File: config.mk
export PLATFORM = ihp-sg13g2
export DESIGN_NAME = branch_resolve_unit
export DESIGN_NICKNAME = d
export VERILOG_FILES = /design/src/rtl/branch_resolve_unit.sv
export SDC_FILE = /design/constraint.sdc
export NUM_CORES = 1
export LEC_CHECK = 0
export BUFFER_PORTS_ARGS = -buffer_cell sg13g2_buf_2
export CAP_MARGIN = 25
export CORE_ASPECT_RATIO = 1.5
export CORE_UTILIZATION = 45
export DETAILED_ROUTE_END_ITERATION = 10
export PLACE_DENSITY = 0.66
export REMOVE_ABC_BUFFERS = 1
export SLEW_MARGIN = 20
export SYNTH_ARGS = -nofsm -noshare
export SYNTH_HDL_FRONTEND = slang
export SYNTH_SLANG_ARGS = --single-unit
File: constraint.sdc
create_clock -name clk -period 2.3 [get_ports clk]
set_input_delay 0.46 -clock clk [delete_from_list [all_inputs] [get_ports clk]]
set_output_delay 0.46 -clock clk [all_outputs]
set_load 0.02 [all_outputs]
File: src/rtl/branch_resolve_unit.sv
// branch_resolve_unit
// Matches execute-stage branch resolutions against the fetch-time predictions
// held in an in-order FIFO. It emits one-cycle predictor update strobes, and
// on a mispredict it raises a timed pipeline flush with a fetch redirect PC.
// Optional feature macro: BRANCH_RESOLVE_STATS_EN adds resolve/mispredict counters.
module branch_resolve_unit #(
  parameter int DEPTH        = 4,
  parameter int FLUSH_CYCLES = 2
) (
  input  logic        clk,
  input  logic        rst_n,
  input  logic        pred_valid_i,
  output logic        pred_ready_o,
  input  logic [31:0] pred_pc_i,
  input  logic [31:0] pred_target_i,
  input  logic        pred_taken_i,
  input  logic        res_valid_i,
  output logic        res_ready_o,
  input  logic [31:0] res_pc_i,
  input  logic [31:0] res_target_i,
  input  logic [1:0]  res_kind_i,
  input  logic        res_taken_i,
  output logic        upd_is_branch_o,
  output logic        upd_is_jal_o,
  output logic        upd_is_jalr_o,
  output logic [31:0] upd_pc_o,
  output logic [31:0] upd_target_o,
  output logic        upd_taken_o,
  output logic        flush_o,
  output logic [31:0] redirect_pc_o,
  output logic        mispredict_o,
  output logic        err_o
`ifdef BRANCH_RESOLVE_STATS_EN
  ,
  output logic [31:0] stat_resolved_o,
  output logic [31:0] stat_mispredict_o
`endif
);

  localparam int PW  = $clog2(DEPTH);
  localparam int CW  = PW + 1;
  localparam int FCW = $clog2(FLUSH_CYCLES + 1);
  localparam logic [CW-1:0]  DEPTH_C = CW'(DEPTH);
  localparam logic [FCW-1:0] FLUSH_C = FCW'(FLUSH_CYCLES);

  typedef enum logic {RUN, FLUSH} state_t;

  state_t         state;
  logic [FCW-1:0] flush_cnt;

  logic [31:0] mem_pc     [DEPTH];
  logic [31:0] mem_target [DEPTH];
  logic        mem_taken  [DEPTH];
  logic [PW-1:0] rd_ptr;
  logic [PW-1:0] wr_ptr;
  logic [CW-1:0] count;

  logic        push_fire;
  logic        res_fire;
  logic        fifo_empty;
  logic        pop;
  logic        is_update;
  logic        actual_taken;
  logic        pred_taken_eff;
  logic        pc_mismatch;
  logic        target_mismatch;
  logic        mispredict_now;
  logic [31:0] redirect_next;

  // Handshakes are gated by the registered state and occupancy only.
  assign pred_ready_o = (state == RUN) && (count != DEPTH_C);
  assign res_ready_o  = (state == RUN);
  assign push_fire    = pred_valid_i && pred_ready_o;
  assign res_fire     = res_valid_i && res_ready_o;
  assign fifo_empty   = (count == '0);
  assign pop          = res_fire && !fifo_empty;

  // Compare the resolution against the FIFO head; an empty FIFO predicts not-taken.
  always_comb begin
    is_update       = (res_kind_i != 2'b11);
    actual_taken    = (res_kind_i == 2'b00) ? res_taken_i : 1'b1;
    pred_taken_eff  = fifo_empty ? 1'b0 : mem_taken[rd_ptr];
    pc_mismatch     = !fifo_empty && (mem_pc[rd_ptr] != res_pc_i);
    target_mismatch = pred_taken_eff && actual_taken && (mem_target[rd_ptr] != res_target_i);
    mispredict_now  = res_fire && is_update &&
                      (pc_mismatch || (pred_taken_eff != actual_taken) || target_mismatch);
    redirect_next   = actual_taken ? res_target_i : (res_pc_i + 32'd4);
  end

  // Prediction record storage; contents need no reset since count guards reads.
  always_ff @(posedge clk) begin
    if (push_fire) begin
      mem_pc[wr_ptr]     <= pred_pc_i;
      mem_target[wr_ptr] <= pred_target_i;
      mem_taken[wr_ptr]  <= pred_taken_i;
    end
  end

  // FIFO pointers and occupancy; a mispredict empties it, dropping any same-cycle push.
  always_ff @(posedge clk) begin
    if (!rst_n) begin
      rd_ptr <= '0;
      wr_ptr <= '0;
      count  <= '0;
    end else if (mispredict_now) begin
      rd_ptr <= '0;
      wr_ptr <= '0;
      count  <= '0;
    end else begin
      if (push_fire) wr_ptr <= wr_ptr + PW'(1);
      if (pop)       rd_ptr <= rd_ptr + PW'(1);
      case ({push_fire, pop})
        2'b10:   count <= count + CW'(1);
        2'b01:   count <= count - CW'(1);
        default: count <= count;
      endcase
    end
  end

  // RUN/FLUSH controller with the flush pulse, mispredict pulse and redirect PC.
  always_ff @(posedge clk) begin
    if (!rst_n) begin
      state         <= RUN;
      flush_cnt     <= '0;
      flush_o       <= 1'b0;
      mispredict_o  <= 1'b0;
      redirect_pc_o <= 32'h0000_0000;
    end else begin
      mispredict_o <= 1'b0;
      case (state)
        RUN: begin
          if (mispredict_now) begin
            state         <= FLUSH;
            flush_cnt     <= FLUSH_C;
            flush_o       <= 1'b1;
            mispredict_o  <= 1'b1;
            redirect_pc_o <= redirect_next;
          end
        end
        FLUSH: begin
          if (flush_cnt == FCW'(1)) begin
            state     <= RUN;
            flush_cnt <= '0;
            flush_o   <= 1'b0;
          end else begin
            flush_cnt <= flush_cnt - FCW'(1);
          end
        end
        default: begin
          state   <= RUN;
          flush_o <= 1'b0;
        end
      endcase
    end
  end

  // One-cycle predictor update strobes for branch, jal and jalr resolutions.
  always_ff @(posedge clk) begin
    if (!rst_n) begin
      upd_is_branch_o <= 1'b0;
      upd_is_jal_o    <= 1'b0;
      upd_is_jalr_o   <= 1'b0;
      upd_pc_o        <= 32'h0;
      upd_target_o    <= 32'h0;
      upd_taken_o     <= 1'b0;
    end else begin
      upd_is_branch_o <= res_fire && (res_kind_i == 2'b00);
      upd_is_jal_o    <= res_fire && (res_kind_i == 2'b01);
      upd_is_jalr_o   <= res_fire && (res_kind_i == 2'b10);
      if (res_fire && is_update) begin
        upd_pc_o     <= res_pc_i;
        upd_target_o <= res_target_i;
        upd_taken_o  <= actual_taken;
      end else begin
        upd_taken_o  <= 1'b0;
      end
    end
  end

  // Sticky protocol error: resolve on an empty FIFO or against the wrong head PC.
  always_ff @(posedge clk) begin
    if (!rst_n) begin
      err_o <= 1'b0;
    end else if (res_fire && (fifo_empty || pc_mismatch)) begin
      err_o <= 1'b1;
    end
  end

`ifdef BRANCH_RESOLVE_STATS_EN
  // Free-running statistics on predictor-relevant resolves and mispredicts.
  always_ff @(posedge clk) begin
    if (!rst_n) begin
      stat_resolved_o   <= 32'h0;
      stat_mispredict_o <= 32'h0;
    end else begin
      if (res_fire && is_update) stat_resolved_o   <= stat_resolved_o + 32'd1;
      if (mispredict_now)        stat_mispredict_o <= stat_mispredict_o + 32'd1;
    end
  end
`endif

endmodule

==> metrics.cfg, run 1 <==
[sta]
clock_skew_ns=0.006623
slew_headroom=0.7917
drv_fanout=0
slew_viol_final=0
max_freq_mhz=457.1
fin_crit_ns=2.188
tightest_slew_ns=0.5223
finalSetupViolations=0
hold_viol_final=0
setup_slack_ns=0.1125
rsz0062_at_grt=false
min_period_over_period=0.9511
whs_ns=0.2935

[global_route]
antenna_found_initial=0
grt_max_degree=9
grt_pass1_vias=13271
grt_pass1_wl_um=106400
gr-total-overflow=0
track_usage=0.1021

[cts]
htree_levels=3
cts_buffer_depth=3
root_buffer=buf_16
tritoncts=done
cts_buffers=56
cts.sinks=375
holdBufCountCts=0
clk_pin_slew_ns=0.03
clkLatencyLatePin_ns=0.28

[detailed_routing]
wl_per_cell_um=34.08
via_per_inst=5.820
drt-total-wl_um=73650
route.metal4.wl_um=1377
first_pass_iters=4
drt_iter0_markers=614
vias=12577
drt-metal2-wl_um=37840
postRouteAntennaNets=0
drc=0
dr.max_layer_used=Metal5
dr_wl_metal3_um=34430

[critical_path]
path_class=reg2reg
path_max_fanout=8
cp.required_ns=2.45
endpoint_kind=flop
crit_path_start_kind=flop
crit_arrival_ns=2.33

[logic_synthesis]
synth-seq-area-share=0.5557
yosys_warnings=1
syn_area_per_cell_um2=22.69
ys_seq_elements=375
mappedNetlistArea_um2=33060
synth_cell_types=36
synthCells=1457

[floorplan]
fp.dieArea_um2=94060
rows=87
ios=241
fp.dieW_um=256.3
die_y_um=367.0
tap-cell-count=0
start_util=0.4553
core-area_um2=72610

[min_path]
hold_class=reg2reg

[outcome]
outcome=completed

[power]
p_per_area_nw_per_um2=484.1
power.total_uw=19630
leakage_uw=2.274
peakVddDrop_uv=17760

[placed_design]
io_buffers=240
dp_hpwl_um=59550
place_ws_ns=-0.07558
gp_congestion=0.5418

[job]
maxCapViolCount=0

[layout]
drive_gt1_frac=0.1680
areaGrowthSynthToFinish_pct=22.67
fin_nets=2297
diodes=0

critical path: stages (launching register included):
cell and delay [ns]:
dfrbpq_1 0.22, buf_8 0.12, buf_8 0.09, buf_1 0.17, mux4_1 0.23, xnor2_1 0.10
buf_2 0.11, nand4_1 0.15, or4_1 0.21, o21ai_1 0.14, buf_2 0.18, buf_4 0.15
nand3_1 0.11, o21ai_1 0.06
power by group:
group          internal (uW)  total (uW)  switching, uW
Clock                   3600        5520           1910
Combinational           1510        2690           1190
Sequential             10900       11400            552
Total                  16000       19600           3650
worst paths after layout:
check | depth (start not counted) | endpoint | slack [ns] | from
min | 2 | upd_target_o[9] | 0.29 | upd_target_o[9]
max | 13 | redirect_pc_o[16] | 0.11 | flop
max reg2reg | 13 | redirect_pc_o[16] | 0.11 | flop
min reg2reg | 2 | upd_target_o[9] | 0.29 | upd_target_o[9]
routing by layer:
metal | track usage | vias up
Metal5 | 0 | -
Metal4 | 0.0007353 | 2
Metal3 | 0.1686 | 212
Metal2 | 0.2465 | 5856
Metal1 | - | 6507
sequential cells by signal (all words and copies together), names as in the netlist, 2 cells and up, named ones only:
name and count:
mem_pc 128, mem_target 128, redirect_pc_o 32, upd_pc_o 32, upd_target_o 32, mem_taken 4
count 3, flush_cnt 2, rd_ptr 2, wr_ptr 2
metrics by stage:
step | TNS, ns | instances | utilization | area [um2]
6_report | 0 | 2161 | 0.5585 | 40550
5_1_grt | 0 | 2161 | 0.5585 | 40550
4_1_cts | 0 | 2154 | 0.5573 | 40460
3_5_place_dp | -0.5969 | 2094 | 0.5211 | 37840
3_3_place_gp | -0.02888 | 2094 | 0.5211 | 37840
2_1_floorplan | -234.29 | 1694 | - | 34180
cells in the final DEF (no fill, tap or decap), types with 8 or more instances in the layout:
cell type	n
nand2b_1	10
nor2_1	35
nand4_1	27
buf_8	15
nor3_1	8
nand2_1	164
nand3_1	41
dfrbpq_1	374
mux2_1	273
xor2_1	20
tiehi	375
buf_4	11
buf_2	270
mux4_1	61
o21ai_1	66
a21oi_1	98
xnor2_1	74
buf_1	113
inv_1	22
buf_16	57
repair_timing:
action	4_1_cts	5_1_grt
setup endpoints to repair	26	23
setup buffers	2	7
pin swaps	3	6
resized for setup	2	7
cells by family (layout without fill, tap and decap cells):
kind of cell    after synthesis  in the layout  share of synthesized area
compound gates              169            169                    0.04703
xor+xnor                     94             94                    0.04127
buf+inv                     158            488                    0.05175
flops                       375            375                     0.5557
mux                         334            334                     0.2201
other cells                   1            375                  0.0002195
simple gates                326            326                    0.08391
final cells by class:
type / instances / area (um2)
multi-input cells: 923 / 12970
flip-flops and latches: 375 / 18370
clock inverters: 1 / 5.443
clock buffers: 57 / 2586
inverters: 21 / 114.3
tie cells: 375 / 2722
repair buffers: 409 / 3783
fillers: 3775 / 32060
synthesized netlist by cell type, drive strengths merged:
cell type / instances / area (um2)
a21oi: 100 / 918.1
o21ai: 66 / 598.8
nand2: 166 / 1212
a221oi: 1 / 14.52
nor4: 7 / 119.8
nand3: 41 / 372.0
dfrbpq: 375 / 18370
nand4: 27 / 293.9
or4: 2 / 29.03
buf: 137 / 1597
nor3: 9 / 88.91
and3: 2 / 25.40
or2: 6 / 54.43
and2: 6 / 54.43
nor2b: 5 / 45.36
nand3b: 2 / 25.40
nor2: 35 / 254.0
mux2: 273 / 4953
a21o: 1 / 12.70
xor2: 20 / 290.3
tiehi: 1 / 7.258
xnor2: 74 / 1074
or3: 4 / 50.80
nand2b: 10 / 90.72
mux4: 61 / 2324
inv: 21 / 114.3
and4: 4 / 58.06
a22oi: 1 / 10.85
Note: power is estimated with default switching activity, not from simulation.
==> run 2, diff against run 1 <==
--- a/config.mk
+++ b/config.mk
@@ -8,9 +8,9 @@
 export BUFFER_PORTS_ARGS = -buffer_cell sg13g2_buf_2
 export CAP_MARGIN = 25
 export CORE_ASPECT_RATIO = 1.5
-export CORE_UTILIZATION = 45
+export CORE_UTILIZATION = 58
 export DETAILED_ROUTE_END_ITERATION = 10
-export PLACE_DENSITY = 0.66
+export PLACE_DENSITY = 0.82
 export REMOVE_ABC_BUFFERS = 1
 export SLEW_MARGIN = 20
 export SYNTH_ARGS = -nofsm -noshare
==> metrics.cfg, run 2 (synthesized netlist as in run 1, its figures left out) <==
[outcome]
outcome=completed

[global_route]
grt_max_degree=9
grt_pass1_wl_um=105000
track_usage=0.1234
gr-total-overflow=0
grt_pass1_vias=13386
antenna_found_initial=0

[sta]
setup_tns_ns=0
max_freq_mhz=458.4
tightest_slew_ns=0.4612
drv_fanout=0
hold_viol_final=0
slew_headroom=0.8161
finalSetupViolations=0
slew_viol_final=0
clock_skew_ns=0.007501
fin_crit_ns=2.182
min_period_over_period=0.9486

[detailed_routing]
postRouteAntennaNets=0
first_pass_iters=5
vias=12980
drt_iter0_markers=963
wl_per_cell_um=33.35
drc=0
via_per_inst=6.026
drt-total-wl_um=71830

[floorplan]
fp.dieArea_um2=75280
rows=76
fp.dieW_um=229.9
die_y_um=327.4
core-area_um2=55850
ios=241
tap-cell-count=0
start_util=0.5920

[critical_path]
path_delay_family=buffers and inverters
crit_path_start_kind=flop
cp.required_ns=2.44
cp_cell_sequence=buf_8, buf_4, buf_8, mux4_1, xnor2_1, nand4_1, nor4_2, buf_2, nand2_1, a21oi_2, buf_2, buf_1, nand3_1, o21ai_1
worstPathBufferInverterCount=6
crit_path_max_incr_delay_ns=0.25
endpoint_kind=flop
path_class=reg2reg
slowest_stage=mux4_1
path_max_fanout=8
crit_arrival_ns=2.32

[layout]
drive_gt1_frac=0.1676
final_core_util=0.7237
diodes=0
areaGrowthSynthToFinish_pct=22.24
top_regs=mem_pc (128), mem_target (128)
fillers=2275
fin_nets=2290
final_cell_mix=375 x dfrbpq_1, 375 x tiehi, 273 x mux2_1, 273 x buf_2, 164 x nand2_1
fin_cells=2154

[cts]
cts_buffer_depth=3
clk_pin_slew_ns=0.02
root_buffer=buf_16
tritoncts=done
holdBufCountCts=0
htree_levels=3
clkLatencyLatePin_ns=0.28
cts_buffers=56
cts.sinks=375

[placed_design]
dp_hpwl_um=57840
place_inst=2094
io_buffers=240
gp_congestion=0.5410

[power]
p_per_area_nw_per_um2=484.7
leakage_uw=1.270
peakVddDrop_uv=5985

[min_path]
hold_class=reg2reg

[job]
maxCapViolCount=0

==> run 2: through the flow <==
step | power (uW) | hold WS [ns] | setup WS [ns] | instance area (um2)
3_5_place_dp | 14120 | 0.2864 | 0.04546 | 37770
4_1_cts | 19580 | 0.2938 | 0.04126 | 40360
3_3_place_gp | 13990 | 0.2779 | 0.1642 | 37760
6_report | 19590 | 0.2910 | 0.1183 | 40410
5_1_grt | 20120 | 0.3026 | -0.005843 | 40410
2_1_floorplan | 13270 | 0.2978 | -1.978 | 34180
==> run 2: final cells by class <==
type	instances	area, um2	area share
clock inverter	1	5.443	0.0001347
tie	375	2722	0.06734
inverter	21	114.3	0.002828
clock buffer	57	2586	0.06398
sequential	375	18370	0.4546
timing repair buffer	402	3645	0.09019
multi-input combinational	923	12970	0.3210
==> run 2: worst paths after layout <==
check / from / end / slack, ns / cells past startpoint
worst max-delay path: flop / redirect_pc_o[16] / 0.12 / 14
worst min-delay path: upd_target_o[11] / upd_target_o[11] / 0.29 / 2
worst min register to register: upd_target_o[11] / upd_target_o[11] / 0.29 / 2
worst max register to register: flop / redirect_pc_o[16] / 0.12 / 14
==> run 2: routing by layer <==
metal | vias up | global-route usage | wire length, um
Metal1 | 6494 | - | -
Metal2 | 6104 | 0.3228 | 39190
Metal3 | 382 | 0.1771 | 29060
Metal4 | 0 | 0.007291 | 3577
Metal5 | - | 0 | 0
==> run 2: timing repair <==
item                       CTS  global route
setup endpoints to repair    0            23
setup buffers                0             2
gates resized for setup      0             7
==> run 2: where the power goes <==
group | internal (uW) | switching (uW) | total [uW]
logic | 1490 | 1180 | 2670
clock network | 3600 | 1880 | 5480
registers | 10900 | 571 | 11400
total | 16000 | 3620 | 19600
==> run 2: worst min-delay path: cells and delay by family, from the launching register on <==
kind | cells | cell delay (ns)
AOI/OAI and AO/OA | 1 | 0.05
DFF | 1 | 0.17
and+or+nand+nor | 1 | 0.03
